Note: the PDK is modified. The flow below ran on IHP SG13G2 with a modified .lib file, in which the cells' delays, pin capacitances and power were randomly rescaled. The results are therefore not those of the original IHP SG13G2. The other PDK files (.lef, .gds, wire RC) are unchanged.

===== src/rtl/uart_tx_arbiter.sv =====
// Round-robin, message-locked arbiter feeding one uart_tx write port from NUM_REQ byte streams.
// Optional idle-lock timeout is built only when UART_ARB_TIMEOUT_EN is defined.
module uart_tx_arbiter #(
    parameter int NUM_REQ     = 4,
    parameter int MAX_BURST   = 64,
    parameter int TIMEOUT_CYC = 1024
) (
    input  logic                 clk_i,
    input  logic                 rst_ni,
    input  logic [NUM_REQ-1:0]   req_valid_i,
    input  logic [8*NUM_REQ-1:0] req_data_i,
    input  logic [NUM_REQ-1:0]   req_last_i,
    output logic [NUM_REQ-1:0]   req_ready_o,
    input  logic                 uart_full_i,
    output logic                 uart_we_o,
    output logic [7:0]           uart_data_o,
    output logic [NUM_REQ-1:0]   grant_o,
    output logic                 busy_o,
    output logic                 timeout_o
);

    localparam int                IDX_W       = (NUM_REQ > 1) ? $clog2(NUM_REQ) : 1;
    localparam logic [8:0]        BURST_LIM   = 9'(MAX_BURST);
    localparam logic [16:0]       TIMEOUT_LIM = 17'(TIMEOUT_CYC);
    localparam logic [IDX_W-1:0]  LAST_RST    = IDX_W'(NUM_REQ - 1);

    typedef enum logic [0:0] {
        ST_IDLE   = 1'b0,
        ST_LOCKED = 1'b1
    } state_e;

    state_e             state_r, state_s;
    logic [NUM_REQ-1:0] grant_r, grant_s;
    logic [IDX_W-1:0]   last_grant_r, last_grant_s;
    logic [7:0]         burst_cnt_r, burst_cnt_s;
    logic               timeout_r, timeout_s;

    logic               owner_valid_s;
    logic               owner_last_s;
    logic [7:0]         owner_data_s;
    logic               locked_s;
    logic               accept_s;
    logic               cap_hit_s;
    logic               idle_hit_s;
    logic [IDX_W-1:0]   pick_s;

    // First valid requester strictly after 'last', wrapping; lower distance wins.
    function automatic logic [IDX_W-1:0] rr_pick(input logic [NUM_REQ-1:0] valid,
                                                 input logic [IDX_W-1:0]   last);
        logic [IDX_W-1:0] cand;
        logic [IDX_W-1:0] pick;
        pick = last;
        for (int i = NUM_REQ; i >= 1; i--) begin
            cand = IDX_W'((int'(last) + i) % NUM_REQ);
            if (valid[cand]) begin
                pick = cand;
            end else begin
                pick = pick;
            end
        end
        return pick;
    endfunction

    function automatic logic [NUM_REQ-1:0] to_onehot(input logic [IDX_W-1:0] idx);
        logic [NUM_REQ-1:0] oh;
        oh = {NUM_REQ{1'b0}};
        for (int k = 0; k < NUM_REQ; k++) begin
            if (idx == IDX_W'(k)) begin
                oh[k] = 1'b1;
            end else begin
                oh[k] = 1'b0;
            end
        end
        return oh;
    endfunction

    assign pick_s    = rr_pick(req_valid_i, last_grant_r);
    assign locked_s  = (state_r == ST_LOCKED);
    assign accept_s  = locked_s & owner_valid_s & ~uart_full_i;
    assign cap_hit_s = (({1'b0, burst_cnt_r} + 9'd1) == BURST_LIM);

    // AND-OR select of the owner's lane using the one-hot grant
    always_comb begin
        owner_valid_s = 1'b0;
        owner_last_s  = 1'b0;
        owner_data_s  = 8'h00;
        for (int k = 0; k < NUM_REQ; k++) begin
            owner_valid_s = owner_valid_s | (grant_r[k] & req_valid_i[k]);
            owner_last_s  = owner_last_s  | (grant_r[k] & req_last_i[k]);
            owner_data_s  = owner_data_s  | ({8{grant_r[k]}} & req_data_i[8*k +: 8]);
        end
    end

`ifdef UART_ARB_TIMEOUT_EN
    logic [15:0] idle_cnt_r, idle_cnt_s;

    // Idle-lock counter: runs only while the owner is silent and the UART could accept
    always_comb begin
        idle_cnt_s = idle_cnt_r;
        idle_hit_s = 1'b0;
        if (!locked_s || accept_s) begin
            idle_cnt_s = 16'd0;
        end else if (!owner_valid_s && !uart_full_i) begin
            idle_cnt_s = idle_cnt_r + 16'd1;
            idle_hit_s = (({1'b0, idle_cnt_r} + 17'd1) == TIMEOUT_LIM);
        end else begin
            idle_cnt_s = idle_cnt_r;
        end
    end

    // Idle-lock counter register
    always_ff @(posedge clk_i or negedge rst_ni) begin
        if (!rst_ni) begin
            idle_cnt_r <= 16'd0;
        end else begin
            idle_cnt_r <= idle_cnt_s;
        end
    end
`else
    // Lock is never revoked for inactivity in this build
    assign idle_hit_s = 1'b0 & (TIMEOUT_LIM != 17'd0);
`endif

    // Next-state logic for arbitration, lock release and burst counting
    always_comb begin
        state_s      = state_r;
        grant_s      = grant_r;
        last_grant_s = last_grant_r;
        burst_cnt_s  = burst_cnt_r;
        timeout_s    = 1'b0;
        case (state_r)
            ST_IDLE: begin
                if (|req_valid_i) begin
                    state_s      = ST_LOCKED;
                    grant_s      = to_onehot(pick_s);
                    last_grant_s = pick_s;
                    burst_cnt_s  = 8'd0;
                end else begin
                    state_s = ST_IDLE;
                end
            end
            ST_LOCKED: begin
                if (accept_s) begin
                    burst_cnt_s = burst_cnt_r + 8'd1;
                    if (owner_last_s || cap_hit_s) begin
                        state_s = ST_IDLE;
                        grant_s = {NUM_REQ{1'b0}};
                    end else begin
                        state_s = ST_LOCKED;
                    end
                end else if (idle_hit_s) begin
                    state_s   = ST_IDLE;
                    grant_s   = {NUM_REQ{1'b0}};
                    timeout_s = 1'b1;
                end else begin
                    state_s = ST_LOCKED;
                end
            end
            default: begin
                state_s = ST_IDLE;
                grant_s = {NUM_REQ{1'b0}};
            end
        endcase
    end

    // Arbiter state registers
    always_ff @(posedge clk_i or negedge rst_ni) begin
        if (!rst_ni) begin
            state_r      <= ST_IDLE;
            grant_r      <= {NUM_REQ{1'b0}};
            last_grant_r <= LAST_RST;
            burst_cnt_r  <= 8'd0;
            timeout_r    <= 1'b0;
        end else begin
            state_r      <= state_s;
            grant_r      <= grant_s;
            last_grant_r <= last_grant_s;
            burst_cnt_r  <= burst_cnt_s;
            timeout_r    <= timeout_s;
        end
    end

    // Write path is combinational so uart_tx samples at the same edge as the handshake
    assign req_ready_o = (locked_s && !uart_full_i) ? grant_r : {NUM_REQ{1'b0}};
    assign uart_we_o   = accept_s;
    assign uart_data_o = locked_s ? owner_data_s : 8'h00;
    assign grant_o     = grant_r;
    assign busy_o      = locked_s;
    assign timeout_o   = timeout_r;

endmodule


===== config.mk =====
export PLATFORM = ihp-sg13g2
export DESIGN_NAME = uart_tx_arbiter
export DESIGN_NICKNAME = d
export VERILOG_FILES = /design/src/rtl/uart_tx_arbiter.sv
export SDC_FILE = /design/constraint.sdc
export NUM_CORES = 1
export LEC_CHECK = 0
export BUFFER_PORTS_ARGS = -buffer_cell sg13g2_buf_4
export CELL_PAD_IN_SITES_DETAIL_PLACEMENT = 1
export CELL_PAD_IN_SITES_GLOBAL_PLACEMENT = 2
export CORE_ASPECT_RATIO = 0.9
export CORE_UTILIZATION = 25
export DETAILED_ROUTE_END_ITERATION = 6
export GPL_TIMING_DRIVEN = 0
export HOLD_SLACK_MARGIN = 0.03
export LIB_FILES = /design/modified/sg13g2_stdcell_typ_1p20V_25C.lib
export PLACE_DENSITY = 0.79
export RECOVER_POWER = 50
export SETUP_SLACK_MARGIN = 0.2
export SYNTH_ARGS = -nofsm -noshare
export SYNTH_HDL_FRONTEND = slang
export SYNTH_SLANG_ARGS = --single-unit

===== constraint.sdc =====
create_clock -name clk_i -period 1.76 [get_ports clk_i]
set_input_delay 0.176 -clock clk_i [delete_from_list [all_inputs] [get_ports clk_i]]
set_output_delay 0.176 -clock clk_i [all_outputs]
set_load 0.05 [all_outputs]

===== ihp-sg13g2_excerpts/config.mk =====
# From ihp-sg13g2/config.mk (excerpt)
# A value set with ?= is a default, which the design's own settings replace.
export DONT_USE_CELLS += \
sg13g2_lgcp_1 \
sg13g2_sighold \
sg13g2_slgcp_1 \
sg13g2_dfrbp_2
export IO_PLACER_V ?= Metal2
export IO_PLACER_H ?= Metal3
export MIN_ROUTING_LAYER    ?= Metal2
export MAX_ROUTING_LAYER    ?= Metal5

===== ihp-sg13g2_excerpts/tech.lef =====
# From ihp-sg13g2/lef/sg13g2_tech.lef (excerpt)
LAYER Metal1
  TYPE ROUTING ;
  DIRECTION HORIZONTAL ;
  PITCH 0.42 ;
  WIDTH 0.16 ;
END Metal1
LAYER Metal2
  TYPE ROUTING ;
  DIRECTION VERTICAL ;
  PITCH 0.48 ;
  WIDTH 0.20 ;
END Metal2
LAYER Metal3
  TYPE ROUTING ;
  DIRECTION HORIZONTAL ;
  PITCH 0.42 ;
  WIDTH 0.20 ;
END Metal3
LAYER Metal4
  TYPE ROUTING ;
  DIRECTION VERTICAL ;
  PITCH 0.48 ;
  WIDTH 0.20 ;
END Metal4
LAYER Metal5
  TYPE ROUTING ;
  DIRECTION HORIZONTAL ;
  PITCH 0.42 ;
  WIDTH 0.20 ;
END Metal5
# From ihp-sg13g2/lef/sg13g2_stdcell.lef (excerpt)
SITE CoreSite
  CLASS CORE ;
  SIZE 0.48 BY 3.78 ;
END CoreSite

===== ihp-sg13g2_excerpts/setRC.tcl =====
# From ihp-sg13g2/setRC.tcl (excerpt)
# kohm/um and pF/um, for estimates until the routed wires are extracted.
set_layer_rc -layer Metal2 -resistance 2.53519E-03 -capacitance 1.69121E-04
set_layer_rc -layer Metal3 -resistance 1.54329E-03 -capacitance 1.82832E-04
set_layer_rc -layer Metal4 -resistance 6.31424E-04 -capacitance 1.66454E-04
set_layer_rc -layer Metal5 -resistance 6.84051E-04 -capacitance 8.57431E-05
set_wire_rc -signal -resistance 2.07259E-03 -capacitance 1.73072E-04
set_wire_rc -clock -resistance 2.48603E-03 -capacitance 1.44812E-04

===== ihp-sg13g2_excerpts/modified/cells.lib =====
/* modified .lib (not the original values) */
/* Excerpt of the modified library that the flow read. It holds, for a selection of cell families,
   the type with the most total area after synthesis (run 1). Some cells of the worst setup path
   after layout (run 1) are included. Some of that path's arcs have their delay table, with only the
   index points near the path's slews and loads. Further tables are examples, with their first few
   index points only. Everything else is left out. */
/* /design/modified/sg13g2_stdcell_typ_1p20V_25C.lib (modified) */
library (sg13g2_stdcell_typ_1p20V_25C) {
  delay_model : table_lookup;
  capacitive_load_unit (1,pf);
  leakage_power_unit : "1pW";
  time_unit : "1ns";
  voltage_unit : "1V";
  input_threshold_pct_fall : 50;
  input_threshold_pct_rise : 50;
  nom_voltage : 1.2;
  output_threshold_pct_fall : 50;
  output_threshold_pct_rise : 50;
  slew_lower_threshold_pct_fall : 20;
  slew_lower_threshold_pct_rise : 20;
  slew_upper_threshold_pct_fall : 80;
  slew_upper_threshold_pct_rise : 80;
  power_lut_template (POWER_7x7ds1) {
    variable_1 : input_transition_time;
    variable_2 : total_output_net_capacitance;
  }
  lu_table_template (TIMING_DELAY_7x7ds1) {
    variable_1 : input_net_transition;
    variable_2 : total_output_net_capacitance;
  }
  power_lut_template (passive_POWER_7x1ds1) {
    variable_1 : input_transition_time;
  }
  cell (sg13g2_a22oi_1) {
    area : 10.8486;
    cell_leakage_power : 165.249;
    pin (Y) {
      direction : "output";
      function : "!((A1*A2)+(B1*B2))";
      timing () {
        related_pin : "A1";
        timing_sense : negative_unate;
        timing_type : combinational;
        cell_rise (TIMING_DELAY_7x7ds1) {
          index_1 ("0.0186, 0.0966, 0.174");
          index_2 ("0.001, 0.0234");
          values ( \
            "0.0643496, 0.220804", \
            "0.0976133, 0.260439", \
            "0.117394, 0.293429" \
          );
        }
      }
      internal_power () {
        related_pin : "B2";
        rise_power (POWER_7x7ds1) {
          index_1 ("0.0186, 0.0966");
          index_2 ("0.001, 0.0234, 0.039");
          values ( \
            "0.00233809, 0.00255887, 0.00254821", \
            "0.00209882, 0.00235456, 0.00240915" \
          );
        }
      }
    }
    pin (A1) {
      direction : "input";
      capacitance : 0.00341397;
    }
    pin (A2) {
      direction : "input";
      capacitance : 0.00340526;
    }
    pin (B1) {
      direction : "input";
      capacitance : 0.00334166;
    }
    pin (B2) {
      direction : "input";
      capacitance : 0.00331693;
    }
  }
  cell (sg13g2_and2_1) {
    area : 9.072;
    cell_leakage_power : 140.362;
    pin (X) {
      direction : "output";
      function : "(A*B)";
      timing () {
        related_pin : "B";
        timing_sense : positive_unate;
        timing_type : combinational;
        cell_rise (TIMING_DELAY_7x7ds1) {
          index_1 ("0.0186, 0.0966, 0.174");
          index_2 ("0.001, 0.0234");
          values ( \
            "0.104879, 0.206766", \
            "0.150637, 0.253693", \
            "0.181833, 0.286661" \
          );
        }
      }
    }
    pin (A) {
      direction : "input";
      capacitance : 0.00294937;
    }
    pin (B) {
      direction : "input";
      capacitance : 0.0029419;
    }
  }
  cell (sg13g2_buf_1) {
    area : 7.2576;
    cell_leakage_power : 215.118;
    pin (X) {
      direction : "output";
      function : "A";
      timing () {
        related_pin : "A";
        timing_sense : positive_unate;
        timing_type : combinational;
        cell_fall (TIMING_DELAY_7x7ds1) {
          index_1 ("0.0186, 0.0966, 0.174");
          index_2 ("0.001, 0.0234, 0.039, 0.0648");
          values ( \
            "0.0463745, 0.0949441, 0.125641, 0.176148", \
            "0.0752235, 0.12508, 0.155835, 0.206382", \
            "0.0927705, 0.143848, 0.174699, 0.225381" \
          );
        }
      }
    }
    pin (A) {
      direction : "input";
      capacitance : 0.00230866;
    }
  }
  cell (sg13g2_buf_4) {
    area : 14.5152;
    pin (X) {
      direction : "output";
      function : "A";
      timing () {
        related_pin : "A";
        timing_sense : positive_unate;
        timing_type : combinational;
        cell_rise (TIMING_DELAY_7x7ds1) {
          index_1 ("0.0186, 0.0966");
          index_2 ("0.001, 0.0936, 0.156");
          values ( \
            "0.0623592, 0.128895, 0.167635", \
            "0.0990546, 0.166632, 0.205169" \
          );
        }
      }
    }
    pin (A) {
      direction : "input";
      capacitance : 0.00377619;
    }
  }
  cell (sg13g2_dfrbpq_1) {
    area : 48.9888;
    cell_leakage_power : 1021.03;
    pin (Q) {
      direction : "output";
      function : "IQ";
      timing () {
        related_pin : "CLK";
        timing_sense : non_unate;
        timing_type : rising_edge;
        cell_rise (TIMING_DELAY_7x7ds1) {
          index_1 ("0.0186, 0.0966");
          index_2 ("0.0234, 0.039, 0.0648");
          values ( \
            "0.316825, 0.378767, 0.481541", \
            "0.371374, 0.433482, 0.535744" \
          );
        }
      }
    }
    pin (CLK) {
      direction : "input";
      capacitance : 0.00357289;
      internal_power () {
        rise_power (passive_POWER_7x1ds1) {
          index_1 ("0.0186, 0.0966, 0.174");
          values ( \
            "0.00695948, 0.00671611, 0.00673275" \
          );
        }
      }
    }
    pin (D) {
      direction : "input";
      capacitance : 0.00183131;
    }
    pin (RESET_B) {
      direction : "input";
      capacitance : 0.00656179;
    }
    ff (IQ,IQN) {
      clear : "RESET_B'";
      clocked_on : "CLK";
      next_state : "D";
    }
  }
  cell (sg13g2_inv_1) {
    area : 5.4432;
    cell_leakage_power : 107.735;
    pin (Y) {
      direction : "output";
      function : "!(A)";
      timing () {
        related_pin : "A";
        timing_sense : negative_unate;
        timing_type : combinational;
        cell_fall (TIMING_DELAY_7x7ds1) {
          index_1 ("0.174, 0.3294, 0.6408");
          index_2 ("0.001, 0.0234, 0.039");
          values ( \
            "0.0468783, 0.141262, 0.18244", \
            "0.0594903, 0.188641, 0.241761", \
            "0.0767867, 0.258626, 0.3306" \
          );
        }
      }
    }
    pin (A) {
      direction : "input";
      capacitance : 0.00312552;
    }
  }
  cell (sg13g2_mux2_1) {
    area : 18.144;
    cell_leakage_power : 408.923;
    pin (X) {
      direction : "output";
      function : "(!S*A0)+(S*A1)";
      timing () {
        related_pin : "A0";
        timing_sense : positive_unate;
        timing_type : combinational;
        cell_rise (TIMING_DELAY_7x7ds1) {
          index_1 ("0.0186, 0.0966, 0.174");
          index_2 ("0.001, 0.0234, 0.039");
          values ( \
            "0.105757, 0.200291, 0.259712", \
            "0.153296, 0.248276, 0.307826", \
            "0.185647, 0.281822, 0.341564" \
          );
        }
      }
    }
    pin (A0) {
      direction : "input";
      capacitance : 0.00344788;
    }
    pin (A1) {
      direction : "input";
      capacitance : 0.00357692;
    }
    pin (S) {
      direction : "input";
      capacitance : 0.00626238;
    }
  }
  cell (sg13g2_nand2_1) {
    area : 7.2576;
    cell_leakage_power : 147.055;
    pin (Y) {
      direction : "output";
      function : "!(A*B)";
      timing () {
        related_pin : "A";
        timing_sense : negative_unate;
        timing_type : combinational;
        cell_rise (TIMING_DELAY_7x7ds1) {
          index_1 ("0.0186, 0.0966, 0.174");
          index_2 ("0.001, 0.0234");
          values ( \
            "0.0204462, 0.0781743", \
            "0.039335, 0.116562", \
            "0.0487614, 0.146977" \
          );
        }
      }
    }
    pin (A) {
      direction : "input";
      capacitance : 0.00279935;
    }
    pin (B) {
      direction : "input";
      capacitance : 0.00288878;
    }
  }
  cell (sg13g2_nor2_1) {
    area : 7.2576;
    cell_leakage_power : 157.555;
    pin (Y) {
      direction : "output";
      function : "!(A+B)";
    }
    pin (A) {
      direction : "input";
      capacitance : 0.00398329;
    }
    pin (B) {
      direction : "input";
      capacitance : 0.00382397;
    }
  }
  cell (sg13g2_nor2_2) {
    area : 10.8864;
    pin (Y) {
      direction : "output";
      function : "!(A+B)";
      timing () {
        related_pin : "A";
        timing_sense : negative_unate;
        timing_type : combinational;
        cell_rise (TIMING_DELAY_7x7ds1) {
          index_1 ("0.0966, 0.174");
          index_2 ("0.001, 0.0234");
          values ( \
            "0.0664918, 0.145112", \
            "0.0790658, 0.170374" \
          );
        }
      }
    }
    pin (A) {
      direction : "input";
      capacitance : 0.00760235;
    }
    pin (B) {
      direction : "input";
      capacitance : 0.00734166;
    }
  }
  cell (sg13g2_o21ai_1) {
    area : 9.072;
    cell_leakage_power : 220.354;
    pin (Y) {
      direction : "output";
      function : "!((A1+A2)*B1)";
      timing () {
        related_pin : "A1";
        timing_sense : negative_unate;
        timing_type : combinational;
        cell_rise (TIMING_DELAY_7x7ds1) {
          index_1 ("0.0186, 0.0966, 0.174");
          index_2 ("0.001, 0.0234");
          values ( \
            "0.0995938, 0.333204", \
            "0.142069, 0.381488", \
            "0.169687, 0.42281" \
          );
        }
      }
    }
    pin (A1) {
      direction : "input";
      capacitance : 0.00354013;
    }
    pin (A2) {
      direction : "input";
      capacitance : 0.00350763;
    }
    pin (B1) {
      direction : "input";
      capacitance : 0.00337011;
    }
  }
  cell (sg13g2_or4_1) {
    area : 14.5152;
    cell_leakage_power : 160.101;
    pin (X) {
      direction : "output";
      function : "(A+B+C+D)";
      timing () {
        related_pin : "A";
        timing_sense : positive_unate;
        timing_type : combinational;
        cell_rise (TIMING_DELAY_7x7ds1) {
          index_1 ("0.0186, 0.0966");
          index_2 ("0.001, 0.0234, 0.039");
          values ( \
            "0.079709, 0.161885, 0.214024", \
            "0.130543, 0.212539, 0.264695" \
          );
        }
      }
    }
    pin (A) {
      direction : "input";
      capacitance : 0.00302778;
    }
    pin (B) {
      direction : "input";
      capacitance : 0.00292167;
    }
    pin (C) {
      direction : "input";
      capacitance : 0.00288334;
    }
    pin (D) {
      direction : "input";
      capacitance : 0.00278728;
    }
  }
  cell (sg13g2_tielo) {
    area : 7.2576;
    cell_leakage_power : 64.7898;
    pin (L_LO) {
      direction : "output";
      function : "0";
    }
  }
  cell (sg13g2_xor2_1) {
    area : 14.5152;
    cell_leakage_power : 279.074;
    pin (X) {
      direction : "output";
      function : "(A^B)";
      timing () {
        related_pin : "A";
        timing_sense : non_unate;
        timing_type : combinational;
        cell_rise (TIMING_DELAY_7x7ds1) {
          index_1 ("0.0186, 0.0966, 0.174");
          index_2 ("0.001, 0.0234");
          values ( \
            "0.0505045, 0.163974", \
            "0.0751121, 0.19244", \
            "0.090171, 0.216402" \
          );
        }
      }
      internal_power () {
        related_pin : "B";
        rise_power (POWER_7x7ds1) {
          index_1 ("0.0186, 0.0966");
          index_2 ("0.001, 0.0234, 0.039");
          values ( \
            "0.00771841, 0.00726362, 0.0070285", \
            "0.00696148, 0.00690118, 0.00674927" \
          );
        }
      }
    }
    pin (A) {
      direction : "input";
      capacitance : 0.00660706;
    }
    pin (B) {
      direction : "input";
      capacitance : 0.00590595;
    }
  }
}

(results with the modified .lib)
# The excerpt's cells in the synthesized netlist (run 1)
synth_cell_usage:
  columns: ["cell_type", "n", "total_area_um2"]
  rows:
  - ["dfrbpq_1", 15, 734.8]
  - ["a22oi_1", 20, 217.0]
  - ["xor2_1", 7, 101.6]
  - ["mux2_1", 4, 72.6]
  - ["nor2_1", 10, 72.6]
  - ["and2_1", 6, 54.4]
  - ["buf_1", 7, 50.8]
  - ["nand2_1", 6, 43.5]
  - ["or4_1", 1, 14.5]
  - ["inv_1", 2, 10.9]
  - ["nor2_2", 1, 10.9]
  - ["o21ai_1", 1, 9.1]
  - ["tielo", 1, 7.3]
  - ["types not in the excerpt (14)", 38, 453.6]
  - ["all cells", 119, 1853.6]

# Cell delays on the worst setup path of the routed design (run 1)
# With extracted wires. A load is pins plus wire; the timer also models wire resistance, so a delay can differ from the table's value at that load.
layout_path_start:
  kind: "register -> output"
  launch_clk_at_ns: 0.1638
layout_path_arcs:
  columns: ["cell_type", "pins", "edges", "input_wire_delay_ns", "input_transition_ns", "fanout", "load_pF", "arc_delay_ns"]
  rows:
  - ["dfrbpq_1", "CLK to Q", "rise to rise", 0.0000, 0.0351, 7, 0.0400, 0.3941]
  - ["inv_1", "A to Y", "rise to fall", 0.0006, 0.2391, 3, 0.0103, 0.0976]
  - ["buf_1", "A to X", "fall to fall", 0.0000, 0.0714, 3, 0.0163, 0.0996]
  - ["buf_1", "A to X", "fall to fall", 0.0001, 0.0523, 8, 0.0506, 0.1606]
  - ["nor2_2", "A to Y", "fall to rise", 0.0003, 0.1417, 4, 0.0152, 0.1282]
  - ["and2_1", "B to X", "rise to rise", 0.0000, 0.0939, 1, 0.0063, 0.1733]
  - ["buf_4", "A to X", "rise to rise", 0.0001, 0.0623, 1, 0.0543, 0.1210]
layout_path_end:
  arrival_ns: 1.3402
  required_ns: 1.5840
  setup_slack_ns: 0.2438

(results with the modified .lib)
==> impl_metrics.py, run 1 <==
metrics = {
    "place": {
        "io_buffers": 60,
        "final_weighted_congestion_of_routability_driven_global_placement": 0.4820,
        "post_detail_place_hpwl_mm": 5.120,
        "post-place-ws_ns": 0.1157,
    },
    "global_routing": {
        "gr-usage-all-layers_pct": 5.811,
        "grt_remaining_overflow": 0,
        "grt_pass1_wl_mm": 9.295,
        "vias_in_the_first_global_route": 1268,
        "maximum_number_of_pins_on_one_net_before_global_route_repair": 9,
        "grt_antenna_before_repair": 0,
    },
    "setup_path": {
        "regToRegStartpoint": "last_grant_r[1]$_DFFE_PN1P_",
        "worst-r2r-cell-count": 6,
        "critical_path_required_ns": 1.58,
        "timing_worst_setup_path_type": "reg -> out",
        "reg2reg_setup_slack_ns": 0.25,
        "critical_path_peak_fanout": 8,
        "startpoint_type": "flip-flop",
        "regToRegEndpoint": "grant_o[2]$_DFFE_PN0P_",
        "end_kind": "primary output",
        "critical_path_arrival_ns": 1.34,
    },
    "floorplanning": {
        "rows": 21,
        "ioPinCount": 62,
        "dieWidth_um": 125.8,
        "core_area_um2": 7163,
        "start_util_pct": 25.89,
        "fp.dieArea_um2": 14680,
        "n_tap_cell": 0,
        "die-height_um": 116.7,
    },
    "layout": {
        "filler_cell_count": 520,
        "diodes": 0,
        "layout.area.seq_um2": 734.8,
        "layout.cells.most_common": "buf_4",
        "layout-area-overhead-vs-synth_pct": 52.45,
        "final_cell_mix": "buf_4 (60), buf_1 (23), a22oi_1 (20), dfrbpq_1 (15), a21oi_1 (12)",
        "finish.net_count": 240,
        "multi_input_comb_area_um2": 1012,
        "fraction_of_final_layout_cells_sized_beyond_drive_strength_1_pct": 34.18,
    },
    "detailed_routing": {
        "firstDrtPassIters": 4,
        "detail_route.vias_per_cell": 6.041,
        "antenna_left": 0,
        "drt_first_iter_violations": 70,
        "totalWireLength_mm": 6.099,
        "drc": 0,
        "routedWlPerCell_um": 31.12,
        "vias": 1184,
    },
    "sta": {
        "finalCritPeriodShare_pct": 86.15,
        "timing.final.hold_violations": 0,
        "setup_ws_ns": 0.2438,
        "finalSetupTns_ns": 0,
        "maxSlewHeadroom_pct": 90.08,
        "hold_slack_ns": 0.4085,
        "final_max_slew_viol_count": 0,
        "rsz_0062_raised_after_global_routing": "no",
        "finalSetupViolations": 0,
        "fmax_mhz": 659.5,
        "worst_pin_slew_ns": 0.2487,
        "worst_clock_skew_ns": 0.002257,
        "fanout_violations": 0,
        "min_period_ns": 1.516,
    },
    "hold_path": {
        "worstHoldPathCells": 4,
        "hold_start": "req_valid_i[0]",
        "holdPathEnd": "busy_o$_DFF_PN0_",
        "hold_path.class": "in -> reg",
    },
    "status": {
        "result_of_the_run": "completed",
    },
    "logic_synthesis": {
        "syn_nets": 162,
        "ys.flop_type": "dfrbpq_1",
        "post_synthesis_cells": 119,
        "synth_sequential_area_ratio_pct": 39.64,
        "synth_cell_type_count": 27,
        "yosys_warnings": 1,
        "mappedNetlistArea_um2": 1854,
        "synth.ff_latch_count": 15,
        "synthesis.area_per_instance_um2": 15.58,
    },
    "power_and_ir_drop": {
        "p_per_area_nw_per_um2": 319.0,
        "leakage_power_total_nw": 335.1,
        "ir_drop_uv": 1903,
    },
    "clock_network": {
        "cts_htree_levels": 2,
        "cts.root.buffer_cell": "buf_4",
        "tritoncts_clock_tree": "built",
        "clockBufferDepth": 2,
        "cts_inserted_buffers": 5,
        "tritoncts_num_sinks": 15,
        "worst_setup_hold_path_clk_slew_ns": 0.04,
        "worst_skew_pair.late_latency_ns": 0.16,
    },
    "flow_run": {
        "maxCapViolCount": 0,
    },
}
==> through the flow <==
| stage | utilization, % | instances | total power [mW] | instance area [µm²] |
|---|---|---|---|---|
| 4_1_cts | 40.43 | 196 | 0.9490 | 2896 |
| 3_5_place_dp | 38.96 | 188 | 0.7224 | 2791 |
| 3_3_place_gp | 38.04 | 179 | 0.7060 | 2725 |
| 6_report | 39.46 | 196 | 0.9019 | 2827 |
| 2_1_floorplan | - | 119 | 0.5833 | 1854 |
| 5_1_grt | 39.46 | 196 | 0.9528 | 2827 |
==> critical path, cell delays in order, from the launching register on <==
cell and delay (ns):
dfrbpq_1 0.39, inv_1 0.10, buf_1 0.10, buf_1 0.16, nor2_2 0.13, and2_1 0.17
buf_4 0.12
==> how the worst max path moves through the flow <==
stage / from / to / slack [ns] / cells after the start
floorplan: busy_o$_DFF_PN0_ / grant_o[2]$_DFFE_PN0P_ / 0.21 / 4
global placement: last_grant_r[1]$_DFFE_PN1P_ / grant_o[2]$_DFFE_PN0P_ / 0.13 / 5
detailed placement: last_grant_r[1]$_DFFE_PN1P_ / grant_o[2]$_DFFE_PN0P_ / 0.12 / 5
CTS: busy_o$_DFF_PN0_ / req_ready_o[1] / 0.26 / 6
global route: busy_o$_DFF_PN0_ / req_ready_o[1] / 0.13 / 6
finish: busy_o$_DFF_PN0_ / req_ready_o[1] / 0.24 / 6
==> power by group <==
part	internal [mW]	total, mW	switching [mW]
Sequential	0.339	0.377	0.0384
Clock	0.117	0.214	0.0961
Combinational	0.138	0.311	0.173
==> cells in the mapped netlist (2+ instances only) <==
library cell  instances  share of area [%]
a21o_1                4                2.7
a21oi_1              12                5.9
a22oi_1              20                 12
and2_1                6                2.9
and3_1                3                2.1
buf_1                 7                2.7
dfrbpq_1             15                 40
inv_1                 2               0.59
mux2_1                4                3.9
mux2_2                2                2.2
nand2_1               6                2.3
nand2b_1              3                1.5
nand3_1               4                2.0
nand4_1               2                1.2
nor2_1               10                3.9
nor4_1                2                1.2
xor2_1                7                5.5
==> cell type report <==
cell class	count	area share, %
buffer	8	2.054
clock buffer	6	3.081
inverter	2	0.3851
multi-input combinational	93	35.81
sequential	15	25.99
tie	1	0.2567
timing repair buffer	71	32.41
==> timing repair <==
action / 4_1_cts / 5_1_grt
pin swaps: 1 / 0
hold buffers: 0 / 0
resized for setup: 1 / 2
setup buffers: 2 / 0
setup endpoints to repair: 6 / 6
endpoints found under the hold margin: 0 / 0
==> state kept, by name, summed over array words and instances, names as in the netlist <==
name and count:
burst_cnt_r 8, grant_o 4, last_grant_r 2, busy_o 1
==> cells by family (layout without fill, tap and decap cells) <==
| kind of cell | after synthesis | count (layout) | synth area share, % |
|---|---|---|---|
| other | 1 | 1 | 0.3915 |
| XOR/XNOR | 7 | 7 | 5.482 |
| flip-flops | 15 | 15 | 39.64 |
| multiplexers | 6 | 6 | 6.069 |
| buffers and inverters | 10 | 87 | 5.775 |
| AO/OA/AOI/OAI | 38 | 38 | 21.59 |
| AND/OR/NAND/NOR | 42 | 42 | 21.05 |
==> routing by layer <==
metal	vias to the layer above	routed length, µm	share of wire (%)	track usage (%)
Metal4	0	23	0.38	0
Metal5	-	0	0	0
Metal1	603	-	-	-
Metal3	10	2090	34	7.129
Metal2	571	3984	65	17.42
Power figures use the tool's default switching activity.
==> run 2: changes to the inputs <==
--- a/config.mk
+++ b/config.mk
@@ -5,16 +5,18 @@
 export SDC_FILE = /design/constraint.sdc
 export NUM_CORES = 1
 export LEC_CHECK = 0
+export ABC_AREA = 1
 export BUFFER_PORTS_ARGS = -buffer_cell sg13g2_buf_4
 export CELL_PAD_IN_SITES_DETAIL_PLACEMENT = 1
 export CELL_PAD_IN_SITES_GLOBAL_PLACEMENT = 2
 export CORE_ASPECT_RATIO = 0.9
+export CORE_MARGIN = 24
 export CORE_UTILIZATION = 25
 export DETAILED_ROUTE_END_ITERATION = 6
 export GPL_TIMING_DRIVEN = 0
 export HOLD_SLACK_MARGIN = 0.03
 export LIB_FILES = /design/modified/sg13g2_stdcell_typ_1p20V_25C.lib
-export PLACE_DENSITY = 0.79
+export PLACE_DENSITY = 0.81
 export RECOVER_POWER = 50
 export SETUP_SLACK_MARGIN = 0.2
 export SYNTH_ARGS = -nofsm -noshare
(results with the modified .lib)
==> impl_metrics.py, run 2 <==
metrics = {
    "detailed_routing": {
        "antenna_left": 0,
        "totalWireLength_mm": 7.213,
        "detail_route.vias_per_cell": 4.944,
        "drt_first_iter_violations": 42,
        "firstDrtPassIters": 4,
        "vias": 1493,
        "drc": 0,
        "routedWlPerCell_um": 23.88,
    },
    "sta": {
        "finalCritPeriodShare_pct": 80.12,
        "maxSlewHeadroom_pct": 89.61,
        "worst_clock_skew_ns": 0.003988,
        "final_max_slew_viol_count": 0,
        "min_period_ns": 1.410,
        "fanout_violations": 0,
        "rsz_0062_raised_after_global_routing": "no",
        "setup_ws_ns": 0.3499,
        "worst_pin_slew_ns": 0.2606,
        "finalSetupTns_ns": 0,
        "finalSetupViolations": 0,
        "timing.final.hold_violations": 0,
        "fmax_mhz": 709.2,
    },
    "global_routing": {
        "maximum_number_of_pins_on_one_net_before_global_route_repair": 9,
        "grt_pass1_wl_mm": 11.06,
        "grt_antenna_before_repair": 0,
        "grt_remaining_overflow": 0,
        "vias_in_the_first_global_route": 1683,
        "gr-usage-all-layers_pct": 4.761,
    },
    "logic_synthesis": {
        "synth_cell_type_count": 19,
        "yosys_warnings": 1,
        "ys.flop_type": "dfrbpq_1",
        "synth.ff_latch_count": 15,
        "synthesis.area_per_instance_um2": 10.35,
        "most_frequent_cell_after_synthesis": "nand2_1",
        "syn_nets": 272,
        "synth_area_leaders": "dfrbpq_1 (31%), nand2_1 (26%), inv_1 (11%), o21ai_1 (10%), nand3_1 (5.4%)",
        "synth.top_cells.by_count": "nand2_1 (85), inv_1 (50), o21ai_1 (26), dfrbpq_1 (15), nand3_1 (14)",
        "post-synth-top-area-fraction_pct": 31.01,
        "mappedNetlistArea_um2": 2370,
        "synth_top_cell_by_area": "dfrbpq_1",
        "synth_sequential_area_ratio_pct": 31.01,
        "post_synthesis_cells": 229,
    },
    "clock_network": {
        "cts.root.buffer_cell": "buf_4",
        "ctsHoldBuffers": 0,
        "clockBufferDepth": 2,
        "cts_htree_levels": 2,
        "tritoncts_clock_tree": "built",
        "tritoncts_num_sinks": 15,
        "worst_skew_pair.late_latency_ns": 0.16,
        "worst_setup_hold_path_clk_slew_ns": 0.03,
        "cts_inserted_buffers": 5,
    },
    "setup_path": {
        "timing_worst_setup_path_type": "reg -> reg",
        "critical_path_required_ns": 1.76,
        "reg2reg_setup_slack_ns": 0.35,
        "end_kind": "flip-flop",
        "critical_path_arrival_ns": 1.41,
        "startpoint_type": "flip-flop",
        "critical_path_peak_fanout": 7,
    },
    "hold_path": {
        "hold_path.class": "in -> reg",
    },
    "layout": {
        "layout-area-overhead-vs-synth_pct": 40.81,
        "final_cell_mix": "nand2_1 (85), buf_4 (61), inv_1 (49), o21ai_1 (26), buf_1 (16)",
        "max_flop_register": "burst_cnt_r",
        "diodes": 0,
        "layout.cells.most_common": "nand2_1",
        "largest_reg_flops": 8,
        "fraction_of_final_layout_cells_sized_beyond_drive_strength_1_pct": 25.50,
        "finish.net_count": 346,
    },
    "place": {
        "final_weighted_congestion_of_routability_driven_global_placement": 0.4939,
        "post-place-ws_ns": 0.4206,
        "post_detail_place_hpwl_mm": 6.232,
        "io_buffers": 60,
    },
    "power_and_ir_drop": {
        "leakage_power_total_nw": 416.2,
        "p_per_area_nw_per_um2": 196.6,
        "ir_drop_uv": 3921,
    },
    "floorplanning": {
        "rows": 23,
        "start_util_pct": 26.66,
        "core_area_um2": 8889,
        "die-height_um": 140.4,
        "dieWidth_um": 150.6,
        "n_tap_cell": 0,
        "ioPinCount": 62,
        "fp.dieArea_um2": 21140,
    },
    "flow_run": {
        "maxCapViolCount": 0,
    },
    "status": {
        "result_of_the_run": "completed",
    },
}
==> run 2: worst max-delay path, stage by stage (launching register included) <==
cell and delay, ns:
dfrbpq_1 0.30, inv_1 0.13, nor2_1 0.21, nand2_2 0.15, nand2_2 0.11, nand2_2 0.12, inv_2 0.04, nand2_2 0.04
inv_2 0.03, nand3_1 0.07, nand2_1 0.04
==> run 2: final timing paths <==
| check | startpoint | to | cells past startpoint |
|---|---|---|---|
| worst max register to register | busy_o$_DFF_PN0_ | grant_o[1]$_DFFE_PN0P_ | 10 |
| max in group asynchronous | rst_ni | burst_cnt_r[1]$_DFFE_PN0P_ | 2 |
| worst max-delay path | busy_o$_DFF_PN0_ | grant_o[1]$_DFFE_PN0P_ | 10 |
| worst min-delay path | req_last_i[0] | busy_o$_DFF_PN0_ | 6 |
| worst min register to register | burst_cnt_r[1]$_DFFE_PN0P_ | burst_cnt_r[1]$_DFFE_PN0P_ | 2 |
| min in group asynchronous | rst_ni | last_grant_r[0]$_DFFE_PN1P_ | 2 |
==> run 2: layout make-up <==
cell class	count	area (µm²)
fill	704	5552
multi-input combinational	152	1252
timing repair buffer	67	885.4
sequential	15	734.8
inverter	56	317.5
clock buffer	6	87.09
buffer	5	52.62
tie	1	7.258
==> run 2: through the flow <==
stage / utilization (%) / cells / area, µm² / power [mW] / hold WS (ns)
floorplan: - / 229 / 2370 / 0.3711 / 0.3147
global placement: 36.46 / 289 / 3241 / 0.4403 / 0.3813
detailed placement: 37.03 / 296 / 3291 / 0.4461 / 0.3842
CTS: 38.01 / 302 / 3378 / 0.6641 / 0.3315
global route: 37.54 / 302 / 3337 / 0.6948 / 0.3548
finish: 37.54 / 302 / 3337 / 0.6561 / 0.3275
==> run 2: cell families after synthesis <==
family | synth area share [%]
AO/OA/AOI/OAI | 12.63
XOR/XNOR | 1.838
buffers and inverters | 15.70
flip-flops | 31.01
other | 0.3063
AND/OR/NAND/NOR | 38.51
==> run 2: what timing repair did <==
item / 4_1_cts / 5_1_grt
endpoints found under the setup margin: 0 / 7
resized for setup: 0 / 3
setup buffers: 0 / 0
==> run 2: routing by layer <==
layer	share of wire (%)	global-route usage [%]	wire, µm
Metal3	40	7.013	2895
Metal5	0	0	0
Metal4	0.083	0	6
Metal2	60	12.62	4311
==> run 2: power by group <==
| group | internal [mW] | switching (mW) | total, mW |
|---|---|---|---|
| Combinational | 0.0657 | 0.0684 | 0.134 |
| Sequential | 0.297 | 0.00984 | 0.307 |
| Clock | 0.117 | 0.0979 | 0.215 |
| Total | 0.480 | 0.176 | 0.656 |
==> run 3: changes to the inputs <==
==> constraint.sdc (replaced) <==
create_clock -name clk_i -period 1.4 [get_ports clk_i]
set_input_delay 0.14 -clock clk_i [delete_from_list [all_inputs] [get_ports clk_i]]
set_output_delay 0.14 -clock clk_i [all_outputs]
set_load 0.05 [all_outputs]
(results with the modified .lib)
==> impl_metrics.py, run 3 (same netlist as run 2, synthesis figures left out) <==
metrics = {
    "sta": {
        "min_period_ns": 1.222,
        "worst_clock_skew_ns": 0.005411,
        "timing.final.hold_violations": 0,
        "fanout_violations": 0,
        "finalSetupViolations": 0,
        "fmax_mhz": 818.0,
        "finalSetupTns_ns": 0,
        "final_max_slew_viol_count": 0,
        "worst_pin_slew_ns": 0.2535,
        "hold_slack_ns": 0.3029,
        "maxSlewHeadroom_pct": 89.89,
        "finalCritPeriodShare_pct": 87.32,
        "rsz_0062_raised_after_global_routing": "yes",
    },
    "clock_network": {
        "tritoncts_clock_tree": "built",
        "ctsHoldBuffers": 0,
        "tritoncts_num_sinks": 15,
        "clockBufferDepth": 2,
        "cts_htree_levels": 2,
        "cts_inserted_buffers": 5,
        "worst_setup_hold_path_clk_slew_ns": 0.03,
        "worst_skew_pair.late_latency_ns": 0.16,
        "cts.root.buffer_cell": "buf_4",
    },
    "layout": {
        "layout.cells.most_common": "nand2_1",
        "finish.net_count": 363,
        "max_flop_register": "burst_cnt_r",
        "layout-area-overhead-vs-synth_pct": 56.20,
        "largest_reg_flops": 8,
        "fraction_of_final_layout_cells_sized_beyond_drive_strength_1_pct": 32.40,
        "final_cell_mix": "nand2_1 (76), buf_4 (56), inv_1 (48), o21ai_1 (26), buf_1 (24)",
        "diodes": 0,
    },
    "setup_path": {
        "timing.critical_path.slowest_cell_delay_ns": 0.31,
        "cp_top_family": "buffers and inverters",
        "regToRegStartpoint": "grant_o[2]$_DFFE_PN0P_",
        "worstSetupPathDepth": 7,
        "end_kind": "primary output",
        "crit_buf_inv": 4,
        "path_cells": "buf_8, buf_8, nand2_1, o21ai_1, o21ai_1, inv_1, buf_8",
        "regToRegEndpoint": "grant_o[2]$_DFFE_PN0P_",
        "worst-r2r-cell-count": 11,
        "timing_worst_setup_path_type": "reg -> out",
        "setup.worst_path.end": "uart_data_o[5]",
        "startpoint_type": "flip-flop",
        "startpoint": "grant_o[2]$_DFFE_PN0P_",
        "reg2reg_setup_slack_ns": 0.22,
        "critical-path-slowest-cell": "dfrbpq_1",
        "critical_path_peak_fanout": 8,
        "most_numerous_cell_on_the_critical_path": "buf_8",
        "critical_path_arrival_ns": 1.08,
        "critical_path_required_ns": 1.26,
    },
    "flow_run": {
        "maxCapViolCount": 0,
    },
    "power_and_ir_drop": {
        "switchingPower_mw": 0.2323,
        "power_frac_seq_pct": 45.1,
        "ir_drop_uv": 4789,
        "p_per_area_nw_per_um2": 231.7,
        "power.share.switching_pct": 27.09,
        "power.share.combinational_pct": 21.3,
        "power.clock.fraction_pct": 33.6,
        "internal_pwr_total_mw": 0.6249,
        "leakage_power_total_nw": 403.5,
    },
    "floorplanning": {
        "fp.dieArea_um2": 21140,
        "core_area_um2": 8889,
        "die-height_um": 140.4,
        "ioPinCount": 62,
        "dieWidth_um": 150.6,
        "n_tap_cell": 0,
        "start_util_pct": 26.66,
        "rows": 23,
    },
    "detailed_routing": {
        "drc": 0,
        "detail_route.vias_per_cell": 4.875,
        "vias": 1565,
        "totalWireLength_mm": 7.491,
        "drt_first_iter_violations": 36,
        "routedWlPerCell_um": 23.34,
        "firstDrtPassIters": 4,
        "antenna_left": 0,
    },
    "global_routing": {
        "grt_remaining_overflow": 0,
        "gr-usage-all-layers_pct": 4.718,
        "maximum_number_of_pins_on_one_net_before_global_route_repair": 9,
        "grt_pass1_wl_mm": 11.13,
        "grt_antenna_before_repair": 0,
        "vias_in_the_first_global_route": 1731,
    },
    "place": {
        "io_buffers": 60,
        "post_detail_place_hpwl_mm": 6.212,
        "final_weighted_congestion_of_routability_driven_global_placement": 0.5306,
    },
    "status": {
        "result_of_the_run": "completed",
    },
    "hold_path": {
        "hold_path.class": "in -> reg",
    },
}
==> run 3: cell types whose count changed in the layout (fill, tap and decap cells not counted), sizes merged <==
cell         delta
buf            +18
dlygate4sd2     +1
==> run 3: worst reg2reg max path, stage by stage, from the launching register on <==
cell and delay (ns):
dfrbpq_1 0.32, buf_2 0.11, nand2_1 0.04, nand2_1 0.03
inv_1 0.03, nand2_2 0.03, nand2_2 0.07, nand2_2 0.08
nand2_2 0.10, nor2_2 0.09, nand3_1 0.08, nand2_1 0.03
==> run 3: repair_timing <==
item,4_1_cts,5_1_grt
gates resized for setup,15,24
setup buffers,9,8
setup endpoints to repair,14,20
pin swaps,5,21
==> run 3: metal layers <==
| metal | share of wire (%) | wire [µm] | up-vias | global-route usage, % |
|---|---|---|---|---|
| Metal5 | 0 | 0 | - | 0 |
| Metal4 | 0.44 | 33 | 0 | 0 |
| Metal3 | 48 | 3596 | 9 | 8.630 |
| Metal2 | 52 | 3860 | 677 | 10.38 |
| Metal1 | - | - | 879 | - |
==> run 3: how the worst min path moves through the flow <==
stage	start	to	slack, ns	cells after the start
floorplan	rst_ni	burst_cnt_r[0]$_DFFE_PN0P_	0.28	0
global placement	burst_cnt_r[1]$_DFFE_PN0P_	burst_cnt_r[1]$_DFFE_PN0P_	0.38	2
detailed placement	burst_cnt_r[1]$_DFFE_PN0P_	burst_cnt_r[1]$_DFFE_PN0P_	0.38	2
CTS	req_last_i[0]	busy_o$_DFF_PN0_	0.30	6
global route	req_last_i[2]	busy_o$_DFF_PN0_	0.34	6
finish	req_last_i[0]	busy_o$_DFF_PN0_	0.30	6
==> run 3: power groups by stage <==
stage                     logic, mW  clock network, mW  registers, mW
after floorplan              0.0801                  0          0.387
after global placement        0.166                  0          0.390
after detailed placement      0.170                  0          0.390
after CTS                     0.173              0.297          0.387
after global routing          0.205              0.316          0.389
final                         0.183              0.288          0.387
==> run 3: per-stage QoR <==
stage                     setup WS, ns  power [mW]  instances  utilization [%]  cell area, µm²
after floorplan                 0.2464      0.4670        229                -            2379
after global placement          0.1880      0.5555        289            36.56            3250
after detailed placement       0.09643      0.5601        296            37.13            3300
after CTS                       0.2011      0.8570        313            39.56            3516
after global routing            0.1037      0.9107        321            41.64            3701
final                           0.1775      0.8576        321            41.64            3701
==> run 3: final cells by class <==
class                      count  area, µm²
clock buffer                   8      101.6
timing repair buffer          84       1134
tie                            1      7.258
sequential                    15      740.3
fill                         702       5187
multi-input combinational    152       1303
buffer                         5      85.28
inverter                      56      330.2
